==> config.mk <==
export PLATFORM = ihp-sg13g2
export DESIGN_NAME = frame_luma_stats
export DESIGN_NICKNAME = d
export VERILOG_FILES = /design/src/rtl/frame_luma_stats.sv
export SDC_FILE = /design/constraint.sdc
export NUM_CORES = 1
export LEC_CHECK = 0
export BUFFER_PORTS_ARGS = -buffer_cell sg13g2_buf_2
export CORE_MARGIN = 20
export CORE_UTILIZATION = 50
export DETAILED_ROUTE_END_ITERATION = 6
export PLACE_DENSITY_LB_ADDON = 0.2
export REMOVE_ABC_BUFFERS = 1
export SYNTH_ARGS = -nofsm -noshare
export SYNTH_HDL_FRONTEND = slang
export SYNTH_SLANG_ARGS = --single-unit
==> constraint.sdc <==
create_clock -name clk -period 2.15 [get_ports clk]
set_input_delay 0.43 -clock clk [delete_from_list [all_inputs] [get_ports clk]]
set_output_delay 0.43 -clock clk [all_outputs]
set_load 0.01 [all_outputs]
==> src/rtl/frame_luma_stats.sv <==
// Per-frame luma statistics (count, average, min, max, dark count) with a 2-cycle
// delay-matched stream passthrough. Define FLS_DARK_CNT_EN to include the dark-pixel counter.
module frame_luma_stats #(
    parameter int CNT_W   = 22,
    parameter int DARK_TH = 64
) (
    input  logic             clk,
    input  logic             rst_n,
    input  logic [23:0]      i_rgb,
    input  logic             i_de,
    input  logic             i_vs,
    input  logic             i_hs,
    output logic [23:0]      o_rgb,
    output logic             o_de,
    output logic             o_vs,
    output logic             o_hs,
    output logic [7:0]       o_avg_y,
    output logic [7:0]       o_min_y,
    output logic [7:0]       o_max_y,
    output logic [CNT_W-1:0] o_dark_cnt,
    output logic [CNT_W-1:0] o_pix_cnt,
    output logic             o_stat_valid,
    output logic             o_drop
);
    localparam int SUM_W = CNT_W + 8;

    typedef enum logic [1:0] {S_IDLE, S_DIV, S_DONE} state_t;

    logic [23:0] rgb_d1_q, rgb_d2_q;
    logic        de_d1_q, de_d2_q, vs_d1_q, vs_o_q, hs_d1_q, hs_d2_q;
    logic [15:0] prod_r_q, prod_g_q, prod_b_q;
    logic [15:0] y_full;
    logic [7:0]  y_q;
    logic        y_valid_q, vs_d2_q, vs_d3_q, fe;

    // Stream path is deliberately unreset so the 2-cycle latency holds through reset.
    always_ff @(posedge clk) begin
        rgb_d1_q <= i_rgb;
        rgb_d2_q <= rgb_d1_q;
        de_d1_q  <= i_de;
        de_d2_q  <= de_d1_q;
        vs_d1_q  <= i_vs;
        vs_o_q   <= vs_d1_q;
        hs_d1_q  <= i_hs;
        hs_d2_q  <= hs_d1_q;
        prod_r_q <= 16'(i_rgb[23:16]) * 16'd77;
        prod_g_q <= 16'(i_rgb[15:8]) * 16'd150;
        prod_b_q <= 16'(i_rgb[7:0]) * 16'd29;
        y_q      <= 8'(y_full >> 8);
    end

    assign y_full = prod_r_q + prod_g_q + prod_b_q;
    assign o_rgb  = rgb_d2_q;
    assign o_de   = de_d2_q;
    assign o_vs   = vs_o_q;
    assign o_hs   = hs_d2_q;

    always_ff @(posedge clk) begin
        if (!rst_n) begin
            y_valid_q <= 1'b0;
            vs_d2_q   <= 1'b0;
            vs_d3_q   <= 1'b0;
        end else begin
            y_valid_q <= de_d1_q;
            vs_d2_q   <= vs_d1_q;
            vs_d3_q   <= vs_d2_q;
        end
    end

    assign fe = vs_d2_q & ~vs_d3_q;

    logic [CNT_W-1:0] pix_cnt_q, pix_cnt_d, cnt_base;
    logic [SUM_W-1:0] sum_q, sum_d, sum_base;
    logic [SUM_W:0]   sum_ext;
    logic [7:0]       min_q, min_d, min_base, max_q, max_d, max_base;
`ifdef FLS_DARK_CNT_EN
    localparam logic [8:0] DARK_TH_V = 9'(DARK_TH);
    logic [CNT_W-1:0] dark_q, dark_d, dark_base, sh_dark_q;
`endif

    // A frame-end reload and a same-cycle pixel combine: the pixel opens the new frame.
    always_comb begin
        cnt_base  = fe ? '0 : pix_cnt_q;
        sum_base  = fe ? '0 : sum_q;
        min_base  = fe ? 8'hFF : min_q;
        max_base  = fe ? 8'h00 : max_q;
        pix_cnt_d = cnt_base;
        sum_d     = sum_base;
        min_d     = min_base;
        max_d     = max_base;
        sum_ext   = {1'b0, sum_base} + {{(CNT_W + 1){1'b0}}, y_q};
`ifdef FLS_DARK_CNT_EN
        dark_base = fe ? '0 : dark_q;
        dark_d    = dark_base;
`endif
        if (y_valid_q) begin
            pix_cnt_d = (&cnt_base) ? cnt_base : cnt_base + CNT_W'(1);
            sum_d     = sum_ext[SUM_W] ? {SUM_W{1'b1}} : sum_ext[SUM_W-1:0];
            min_d     = (y_q < min_base) ? y_q : min_base;
            max_d     = (y_q > max_base) ? y_q : max_base;
`ifdef FLS_DARK_CNT_EN
            if (({1'b0, y_q} < DARK_TH_V) && !(&dark_base))
                dark_d = dark_base + CNT_W'(1);
`endif
        end
    end

    always_ff @(posedge clk) begin
        if (!rst_n) begin
            pix_cnt_q <= '0;
            sum_q     <= '0;
            min_q     <= 8'hFF;
            max_q     <= 8'h00;
`ifdef FLS_DARK_CNT_EN
            dark_q    <= '0;
`endif
        end else begin
            pix_cnt_q <= pix_cnt_d;
            sum_q     <= sum_d;
            min_q     <= min_d;
            max_q     <= max_d;
`ifdef FLS_DARK_CNT_EN
            dark_q    <= dark_d;
`endif
        end
    end

    state_t           state_q;
    logic [CNT_W-1:0] sh_cnt_q, rem_q, rem_d;
    logic [7:0]       sh_min_q, sh_max_q, lo_q, quot_q;
    logic [2:0]       bit_cnt_q;
    logic             ovf_q, cnt_zero, div_ge;
    logic [CNT_W:0]   trial, diff;

    // Quotient is known to fit 8 bits, so the upper sum bits seed the remainder directly.
    assign cnt_zero = (sh_cnt_q == '0);
    assign trial    = {rem_q, lo_q[7]};
    assign diff     = trial - {1'b0, sh_cnt_q};
    assign div_ge   = (trial >= {1'b0, sh_cnt_q});
    assign rem_d    = CNT_W'(div_ge ? diff : trial);
    assign o_drop   = fe & (state_q != S_IDLE);

    always_ff @(posedge clk) begin
        if (!rst_n) begin
            state_q      <= S_IDLE;
            sh_cnt_q     <= '0;
            sh_min_q     <= 8'h00;
            sh_max_q     <= 8'h00;
            rem_q        <= '0;
            lo_q         <= 8'h00;
            quot_q       <= 8'h00;
            bit_cnt_q    <= 3'd0;
            ovf_q        <= 1'b0;
            o_avg_y      <= 8'h00;
            o_min_y      <= 8'h00;
            o_max_y      <= 8'h00;
            o_pix_cnt    <= '0;
            o_stat_valid <= 1'b0;
`ifdef FLS_DARK_CNT_EN
            sh_dark_q    <= '0;
            o_dark_cnt   <= '0;
`endif
        end else begin
            o_stat_valid <= 1'b0;
            case (state_q)
                S_IDLE: begin
                    if (fe) begin
                        sh_cnt_q  <= pix_cnt_q;
                        sh_min_q  <= min_q;
                        sh_max_q  <= max_q;
                        rem_q     <= sum_q[SUM_W-1:8];
                        lo_q      <= sum_q[7:0];
                        ovf_q     <= (sum_q[SUM_W-1:8] >= pix_cnt_q);
                        quot_q    <= 8'h00;
                        bit_cnt_q <= 3'd0;
`ifdef FLS_DARK_CNT_EN
                        sh_dark_q <= dark_q;
`endif
                        state_q   <= S_DIV;
                    end
                end
                S_DIV: begin
                    if (!cnt_zero && !ovf_q) begin
                        rem_q  <= rem_d;
                        quot_q <= {quot_q[6:0], div_ge};
                    end
                    lo_q      <= lo_q << 1;
                    bit_cnt_q <= bit_cnt_q + 3'd1;
                    if (bit_cnt_q == 3'd7)
                        state_q <= S_DONE;
                end
                S_DONE: begin
                    o_avg_y      <= cnt_zero ? 8'h00 : (ovf_q ? 8'hFF : quot_q);
                    o_min_y      <= cnt_zero ? 8'h00 : sh_min_q;
                    o_max_y      <= cnt_zero ? 8'h00 : sh_max_q;
                    o_pix_cnt    <= sh_cnt_q;
`ifdef FLS_DARK_CNT_EN
                    o_dark_cnt   <= sh_dark_q;
`endif
                    o_stat_valid <= 1'b1;
                    state_q      <= S_IDLE;
                end
                default: state_q <= S_IDLE;
            endcase
        end
    end

`ifndef FLS_DARK_CNT_EN
    assign o_dark_cnt = '0;
`endif

endmodule

==> flow_metrics.py, run 1 <==
metrics = {
    "placement": {
        "dpl.hpwl_um": 54000,
        "port_buffers": 103,
        "routabilityCongestion": 0.501,
        "place_inst": 2984,
    },
    "route": {
        "wl_metal3_um": 28300,
        "ant_nets": 0,
        "drtPass1Iterations": 5,
        "vias": 18101,
        "drt-total-wl_um": 68500,
        "wl_metal2_um": 36900,
        "drt-wirelength-per-cell_um": 22.3,
        "drc": 0,
        "vias_per_cell": 5.90,
        "wl_metal4_um": 3210,
        "drt_iter0_markers": 965,
    },
    "min_path": {
        "hold_path.class": "flip-flop to flip-flop",
        "min_path_cells": 0,
        "hold_end": "o_rgb[2]",
        "holdCritStartpoint": "rgb_d1_q[2]",
    },
    "power_and_ir_drop": {
        "peakVddDrop_mv": 15.7,
        "power_density_nw_per_um2": 404,
        "leakage_nw": 2030,
    },
    "run": {
        "drv_cap": 0,
    },
    "sta": {
        "min_period_ps": 2170,
        "finalCritPeriodShare_pct": 101,
        "slew-limit-headroom_pct": 81.8,
        "hold_violations": 0,
        "grt_setup_unrepaired": "true",
        "slew_viol_final": 0,
        "setup_slack_ps": -21.6,
        "fmax_mhz": 460,
        "skew_ps": 13.9,
        "worst_slew_pin_slew_ps": 455,
        "setup_viol": 4,
        "drv_fanout": 0,
    },
    "worst_setup_path": {
        "cp_max_fo": 7,
        "crit_type": "flip-flop to flip-flop",
        "max_stage_delay_ps": 210,
        "reg2reg_depth": 15,
        "r2r_end": "rem_q[18]",
        "crit_top_cell": "o21ai_1",
        "critPathRequiredTime_ps": 2350,
        "crit_arrival_ps": 2370,
        "r2r_start": "rem_q[0]",
        "worstPathCellList": "nand2b_1, a221oi_1, buf_2, o21ai_1, buf_1, a21oi_2, o21ai_1, o21ai_1, a22oi_1, buf_8, buf_2, nor2_2, a21oi_1, or4_1, nand2_1",
        "start_kind": "flip-flop",
        "slowest_stage": "dfrbpq_1",
        "rrSetupSlack_ps": -20,
        "endpoint_kind": "flip-flop",
    },
    "clock_network": {
        "cts_sinks": 300,
        "cts_root_buf": "buf_8",
        "cts_tree": "done",
        "numCtsBuffers": 47,
        "cts.clk_slew.worst_paths_ps": 30,
        "clk_path_buf_depth": 3,
        "insertion_delay_ps": 330,
        "htreeDepth": 3,
    },
    "yosys": {
        "yosysMostFrequentCell": "nand2_1",
        "ys_top_cells_by_area": "dfrbpq_1 41%, nand2_1 6.8%, a21oi_1 6.0%",
        "synth_area_sq_um": 35900,
        "synth_top_area_cell": "dfrbpq_1",
        "synth_common_cells": "336 x nand2_1, 300 x dfrbpq_1, 287 x buf_1",
        "synthFlopType": "dfrbpq_1",
        "synth_area_per_cell_sq_um": 13.9,
        "yosys.area.top_type_share_pct": 40.9,
        "synth_seq_cells": 300,
        "synth_cell_type_count": 37,
        "ys_seq_area_share_pct": 40.9,
        "syn_inst": 2583,
        "yosysWarnings": 1,
    },
    "cells_and_area": {
        "final_util_pct": 58.6,
        "antenna_cells": 0,
        "drive_above_1_share_pct": 8.64,
        "area_growth_pct": 15.5,
        "nets": 3095,
        "final_cells": 3067,
        "num-fill-cells": 3900,
    },
    "global_routing": {
        "grt_antenna_before_repair": 0,
        "grt_pass1_vias": 17525,
        "grt_pass1_wl_um": 108000,
        "grt_usage_pct": 9.22,
        "overflow": 0,
        "grt_max_degree": 9,
    },
    "floorplan": {
        "taps": 0,
        "die_w_um": 308,
        "std_cell_rows": 70,
        "die-area_sq_um": 94900,
        "core-area_sq_um": 70900,
        "ios": 126,
        "dieHeight_um": 308,
        "start_util_pct": 50.7,
    },
    "outcome": {
        "violations": "negative setup slack",
        "status": "finished with violations",
    },
}
==> worst max-delay path, delay by kind of cell (launching register included) <==
family	cells	cell delay, ps
AO/OA/AOI/OAI	7	940
AND/OR/NAND/NOR	4	470
buffers and inverters	4	450
flip-flops	1	210
==> layer usage <==
| layer | GRT usage [%] | share of wire, % |
|---|---|---|
| Metal4 | 0.469 | 4.7 |
| Metal3 | 13.9 | 41 |
| Metal2 | 23.5 | 54 |
| Metal5 | 0 | 0.048 |
==> how the worst max path moves through the flow <==
stage | from | slack, ps | endpoint
after detailed placement | i_rgb[12] | -70 | prod_g_q[11]
after CTS | prod_g_q[5] | 50 | y_q[6]
after global routing | rem_q[0] | -130 | rem_q[2]
final | rem_q[0] | -20 | rem_q[18]
after global placement | i_rgb[11] | 20 | prod_g_q[15]
after floorplan | vs_d3_q | -660 | max_q[1]
==> sequential cells by signal, summed over array words and instances, names as in the netlist, 2 cells and up <==
| signal | count |
|---|---|
| o_pix_cnt | 22 |
| o_rgb | 24 |
| o_max_y | 8 |
| max_q | 8 |
| lo_q | 8 |
| bit_cnt_q | 3 |
| o_avg_y | 8 |
| prod_r_q | 13 |
| sum_q | 30 |
| min_q | 8 |
| prod_b_q | 11 |
| pix_cnt_q | 22 |
| prod_g_q | 14 |
| sh_min_q | 8 |
| o_min_y | 8 |
| rem_q | 22 |
| sh_max_q | 8 |
| y_q | 8 |
| rgb_d1_q | 24 |
| quot_q | 8 |
| state_q | 2 |
| sh_cnt_q | 22 |
==> placed cells by master, fill, tap and decap left out, types with 20 or more instances in the layout <==
cell      count
nor3_1       62
buf_2       141
or2_1        40
tiehi       300
a21o_1       36
nor2_1      176
xnor2_1     139
nand4_1      21
o21ai_1     210
buf_1       294
a21oi_1     233
and2_1       55
nand3_1     112
nand2_1     334
nor4_1       24
a22oi_1      46
tielo        22
buf_16       42
xor2_1       38
mux2_1       24
nor2b_1      58
inv_1       104
and3_1       20
dfrbpq_1    296
a221oi_1     48
nand2b_1     55
==> cell families (layout without fill, tap and decap cells) <==
kind of cell    Yosys count  after routing  synth area share, %
mux                      24             24                 1.21
compound gates          589            589                 16.3
flops                   300            300                 40.9
other cells               2            322               0.0404
buf+inv                 439            603                 8.97
simple gates           1052           1052                 25.4
xor+xnor                177            177                 7.15
==> cell type report <==
class                   count  area, sq um  area share (%)
flip-flops and latches    300        14700            35.4
tie cells                 322         2340            5.63
clock buffers              49         2030            4.88
repair buffers            449         3710            8.95
clock inverters             1         10.9          0.0262
multi-input cells        1842        18200            43.7
inverters                 104          566            1.36
==> stage by stage <==
stage	setup TNS, ps	hold slack, ps	instance area [sq um]	power [W]	setup slack (ps)
6_report	-59.3	186	41500	0.0168	-21.6
5_1_grt	-1860	143	41500	0.0175	-127
2_1_floorplan	-32150	184	35600	0.0109	-656
3_3_place_gp	0	184	39000	0.0118	21.6
4_1_cts	0	160	41000	0.0167	52.8
3_5_place_dp	-121	184	39000	0.0120	-73.8
==> repair_timing <==
item | CTS | global route
endpoints found under the setup margin | 0 | 70
resized for setup | 0 | 45
setup buffers | 0 | 33
hold buffers | 0 | 0
==> report_power, final <==
group / switching (W) / internal, W
Combinational: 0.00217 / 0.00157
Clock: 0.00166 / 0.00300
Sequential: 0.000283 / 0.00810
Total: 0.00412 / 0.0127
Note: power is estimated with default switching activity, not from simulation.
==> inputs of run 2 (changes only) <==
--- a/config.mk
+++ b/config.mk
@@ -6,6 +6,7 @@
 export NUM_CORES = 1
 export LEC_CHECK = 0
 export BUFFER_PORTS_ARGS = -buffer_cell sg13g2_buf_2
+export CORE_ASPECT_RATIO = 0.8
 export CORE_MARGIN = 20
 export CORE_UTILIZATION = 50
 export DETAILED_ROUTE_END_ITERATION = 6
==> flow_metrics.py, run 2 (synthesized netlist as in run 1, its figures left out) <==
metrics = {
    "worst_setup_path": {
        "crit_type": "flip-flop to flip-flop",
        "r2r_start": "prod_b_q[5]",
        "critPathRequiredTime_ps": 2280,
        "worstPathCellList": "xnor2_1, xnor2_1, buf_2, a21oi_1, o21ai_1, nand3_1, buf_2, buf_1, nand2b_1, and3_2, or3_1, a21o_1, nand4_1, xnor2_1",
        "crit_top_cell": "xnor2_1",
        "worst-path-buf-inv": 3,
        "endpoint_kind": "flip-flop",
        "start_kind": "flip-flop",
        "crit_arrival_ps": 2210,
        "cp_max_fo": 4,
        "slowest_stage": "dfrbpq_2",
        "crit_start": "prod_b_q[5]",
        "cpLargestDelayFamily": "simple AND/OR/NAND/NOR gates",
        "max_stage_delay_ps": 200,
    },
    "sta": {
        "min_period_ps": 2080,
        "finalCritPeriodShare_pct": 96.9,
        "grt_setup_unrepaired": "true",
        "slew-limit-headroom_pct": 82.1,
        "skew_ps": 6.08,
        "worst_slew_pin_slew_ps": 448,
        "setup_viol": 0,
        "tns_ps": 0,
        "fmax_mhz": 480,
        "slew_viol_final": 0,
        "hold_violations": 0,
        "drv_fanout": 0,
    },
    "floorplan": {
        "die-area_sq_um": 95000,
        "taps": 0,
        "die_w_um": 340,
        "core-area_sq_um": 70200,
        "ios": 126,
        "std_cell_rows": 62,
        "start_util_pct": 51.2,
        "dieHeight_um": 280,
    },
    "route": {
        "vias_per_cell": 5.83,
        "drt_iter0_markers": 910,
        "ant_nets": 0,
        "drt-total-wl_um": 71400,
        "vias": 17947,
        "drc": 0,
        "drtPass1Iterations": 5,
        "drt-wirelength-per-cell_um": 23.2,
    },
    "min_path": {
        "holdCritStartpoint": "rgb_d1_q[9]",
        "hold_path.class": "flip-flop to flip-flop",
    },
    "cells_and_area": {
        "final_util_pct": 59.4,
        "layout_common_cells": "335 x nand2_1, 302 x buf_1, 300 x tiehi, 292 x dfrbpq_1, 235 x a21oi_1",
        "regMostFlops": "sum_q",
        "antenna_cells": 0,
        "final_common_cell": "nand2_1",
        "drive_above_1_share_pct": 8.41,
        "area_growth_pct": 16.0,
        "largest_reg_flops": 30,
        "nets": 3106,
    },
    "clock_network": {
        "htreeDepth": 3,
        "insertion_delay_ps": 270,
        "cts_root_buf": "buf_16",
        "numCtsBuffers": 47,
        "clk_path_buf_depth": 3,
        "cts_tree": "done",
        "cts_sinks": 300,
        "cts_hold_buf": 0,
        "cts.clk_slew.worst_paths_ps": 20,
    },
    "run": {
        "drv_cap": 0,
    },
    "global_routing": {
        "grt_pass1_wl_um": 114000,
        "grt_max_degree": 9,
        "grt_antenna_before_repair": 0,
        "grt_pass1_vias": 17917,
        "grt_usage_pct": 9.72,
        "overflow": 0,
    },
    "power_and_ir_drop": {
        "power_density_nw_per_um2": 417,
        "leakage_nw": 1980,
        "peakVddDrop_mv": 10.1,
    },
    "placement": {
        "port_buffers": 103,
        "dpl.hpwl_um": 56700,
        "routabilityCongestion": 0.506,
    },
    "outcome": {
        "status": "completed",
    },
}
-- run 2: power breakdown --
part	internal, W	total, W	switching (W)
logic	0.00165	0.00395	0.00230
registers	0.00810	0.00839	0.000293
clock network	0.00332	0.00504	0.00172
total	0.0131	0.0174	0.00431
-- run 2: worst register-to-register path, stage delays in order (launching register included) --
cell      delay, ps
dfrbpq_2        200
xnor2_1         120
xnor2_1         170
buf_2           130
a21oi_1          60
o21ai_1         130
nand3_1         180
buf_2           120
buf_1            60
nand2b_1         50
and3_2          170
or3_1           100
a21o_1          110
nand4_1         170
xnor2_1         170
-- run 2: routing by layer --
metal | global-route usage, % | routed length (um)
Metal5 | 0 | 10
Metal3 | 15.9 | 32300
Metal2 | 23.6 | 36600
Metal4 | 0.195 | 2490
-- run 2: area by class of cell --
class / count / area (sq um)
clock buffers: 49 / 2220
clock inverters: 1 / 10.9
fillers: 3907 / 28500
inverters: 104 / 566
multi-input cells: 1842 / 18100
flip-flops and latches: 300 / 14700
tie cells: 322 / 2340
repair buffers: 460 / 3780
-- run 2: path summary, 6_finish.rpt --
path	to	slack, ps	cells after the start
setup / recovery	y_q[1]	70	14
hold / removal	o_rgb[9]	190	0
setup reg to reg	y_q[1]	70	14
hold reg to reg	o_rgb[9]	190	0
-- run 2: what timing repair did --
action / in CTS / in global routing
setup endpoints to repair: 1 / 55
resized for setup: 1 / 34
setup buffers: 0 / 29
pin swaps: 1 / 38
-- run 2: through the flow --
step           worst slack, ps  std cells  instance area, sq um  power (W)  hold WS [ps]
5_1_grt                  -98.6       3078                 41700     0.0181           191
6_report                  66.1       3078                 41700     0.0174           190
3_3_place_gp              20.3       2999                 39100     0.0119           184
3_5_place_dp             -81.0       2999                 39100     0.0120           184
4_1_cts                   2.43       3049                 41300     0.0172           190
2_1_floorplan             -656       2568                 35600     0.0109           184
==> inputs of run 3 (changes only) <==
--- a/config.mk
+++ b/config.mk
@@ -8,7 +8,7 @@
 export BUFFER_PORTS_ARGS = -buffer_cell sg13g2_buf_2
 export CORE_ASPECT_RATIO = 0.8
 export CORE_MARGIN = 20
-export CORE_UTILIZATION = 50
+export CORE_UTILIZATION = 45
 export DETAILED_ROUTE_END_ITERATION = 6
 export PLACE_DENSITY_LB_ADDON = 0.2
 export REMOVE_ABC_BUFFERS = 1
==> flow_metrics.py, run 3 (synthesized netlist as in run 1, its figures left out) <==
metrics = {
    "route": {
        "wl_metal3_um": 31600,
        "drt_iter0_markers": 860,
        "highest_layer": "Metal5",
        "wl_metal2_um": 35800,
        "wl_metal4_um": 2910,
        "drc": 0,
        "drt-wirelength-per-cell_um": 23.1,
        "drtPass1Iterations": 5,
        "drt-total-wl_um": 70300,
        "vias": 17977,
        "vias_per_cell": 5.90,
        "ant_nets": 0,
    },
    "placement": {
        "place_inst": 2978,
        "routabilityCongestion": 0.497,
        "dpl.hpwl_um": 55500,
        "port_buffers": 103,
    },
    "power_and_ir_drop": {
        "power_density_nw_per_um2": 417,
        "p_sw_w": 0.00426,
        "clkPwrFrac_pct": 29.2,
        "switching_share_pct": 24.6,
        "intPower_w": 0.0130,
        "comb_power_share_pct": 22.5,
        "peakVddDrop_mv": 17.7,
        "total_power_w": 0.0173,
        "seq_power_share_pct": 48.3,
        "leakage_nw": 2500,
    },
    "cells_and_area": {
        "drive_above_1_share_pct": 8.41,
        "largest_reg_flops": 30,
        "num-fill-cells": 4623,
        "final_common_cell": "nand2_1",
        "final_cells": 3045,
        "regMostFlops": "sum_q",
        "area_growth_pct": 15.4,
        "layout_common_cells": "336 x nand2_1, 300 x tiehi, 293 x dfrbpq_1, 274 x buf_1, 238 x a21oi_1",
        "antenna_cells": 0,
        "nets": 3073,
    },
    "floorplan": {
        "taps": 0,
        "die-area_sq_um": 104000,
        "std_cell_rows": 66,
        "die_w_um": 356,
        "core-area_sq_um": 78700,
        "dieHeight_um": 293,
        "start_util_pct": 45.7,
        "ios": 126,
    },
    "sta": {
        "skew_ps": 6.33,
        "min_period_ps": 2080,
        "tns_ps": 0,
        "setup_viol": 0,
        "hold_violations": 0,
        "grt_setup_unrepaired": "true",
        "fmax_mhz": 481,
        "finalCritPeriodShare_pct": 96.7,
        "slew_viol_final": 0,
        "slew-limit-headroom_pct": 81.6,
        "drv_fanout": 0,
        "worst_slew_pin_slew_ps": 462,
    },
    "worst_setup_path": {
        "crit_start": "prod_g_q[5]",
        "r2r_start": "prod_g_q[5]",
        "start_kind": "flip-flop",
        "cp_max_fo": 5,
        "endpoint_kind": "flip-flop",
        "crit_type": "flip-flop to flip-flop",
        "critPathRequiredTime_ps": 2290,
        "crit_arrival_ps": 2220,
    },
    "min_path": {
        "hold_path.class": "flip-flop to flip-flop",
        "holdCritStartpoint": "rgb_d1_q[7]",
    },
    "clock_network": {
        "cts_tree": "done",
        "numCtsBuffers": 47,
        "cts_root_buf": "buf_16",
        "htreeDepth": 3,
        "cts_sinks": 300,
        "cts_hold_buf": 0,
        "clk_path_buf_depth": 3,
        "cts.clk_slew.worst_paths_ps": 20,
        "insertion_delay_ps": 280,
    },
    "global_routing": {
        "grt_antenna_before_repair": 0,
        "grt_pass1_vias": 17696,
        "overflow": 0,
        "grt_max_degree": 9,
        "grt_usage_pct": 8.64,
        "grt_pass1_wl_um": 112000,
    },
    "outcome": {
        "status": "completed",
    },
    "run": {
        "drv_cap": 0,
    },
}
## run 3: cell count changes in the layout (fill, tap and decap cells not counted), sizes merged
cell / change
buf: -33
## run 3: routing by layer
layer	vias up	global-route usage, %
Metal3	535	14.3
Metal2	7993	20.7
Metal4	6	0.253
Metal5	-	0
Metal1	9443	-
## run 3: through the flow
stage | cell area (sq um) | hold slack [ps] | worst slack (ps) | utilization (%)
3_3_place_gp | 38900 | 184 | 35.6 | 49.5
3_5_place_dp | 38900 | 184 | -54.1 | 49.5
5_1_grt | 41500 | 178 | -49.0 | 52.7
4_1_cts | 41200 | 180 | 16.7 | 52.3
2_1_floorplan | 35600 | 184 | -656 | -
6_report | 41500 | 187 | 71.1 | 52.7
## run 3: final cells by class
cell class                      instances  area [sq um]  share of cell area (%)
Clock buffer                           49          2220                    5.36
Clock inverter                          1          10.9                  0.0263
Inverter                              104           568                    1.37
Multi-Input combinational cell       1842         18100                    43.6
Sequential cell                       300         14700                    35.5
Tie cell                              322          2340                    5.64
Timing Repair Buffer                  427          3540                    8.54
## run 3: worst paths after layout
check | end | depth (start not counted) | slack [ps]
max | y_q[6] | 14 | 70
min | o_rgb[7] | 0 | 190
max reg2reg | y_q[6] | 14 | 70
min reg2reg | o_rgb[7] | 0 | 190
## run 3: power groups by stage
stage / Combinational (W) / Clock, W / Sequential, W
finish: 0.00389 / 0.00505 / 0.00835
global route: 0.00430 / 0.00534 / 0.00839
CTS: 0.00361 / 0.00514 / 0.00835
detailed placement: 0.00359 / 0 / 0.00841
global placement: 0.00344 / 0 / 0.00840
floorplan: 0.00250 / 0 / 0.00837
## run 3: critical path, stage by stage (launching register included)
cell and delay, ps:
dfrbpq_1 210, xnor2_1 140, xnor2_1 210, a21oi_1 110
o21ai_1 140, nand3_1 140, buf_1 120, buf_1 80
o21ai_1 40, a22oi_1 100, buf_8 110, o21ai_1 150
o21ai_1 90, a221oi_1 180, xnor2_1 130
## run 3: timing repair
item                                    CTS  global route
setup buffers                             1            16
pin swaps                                 1            26
gates resized for setup                   0            31
endpoints found under the setup margin    1            52
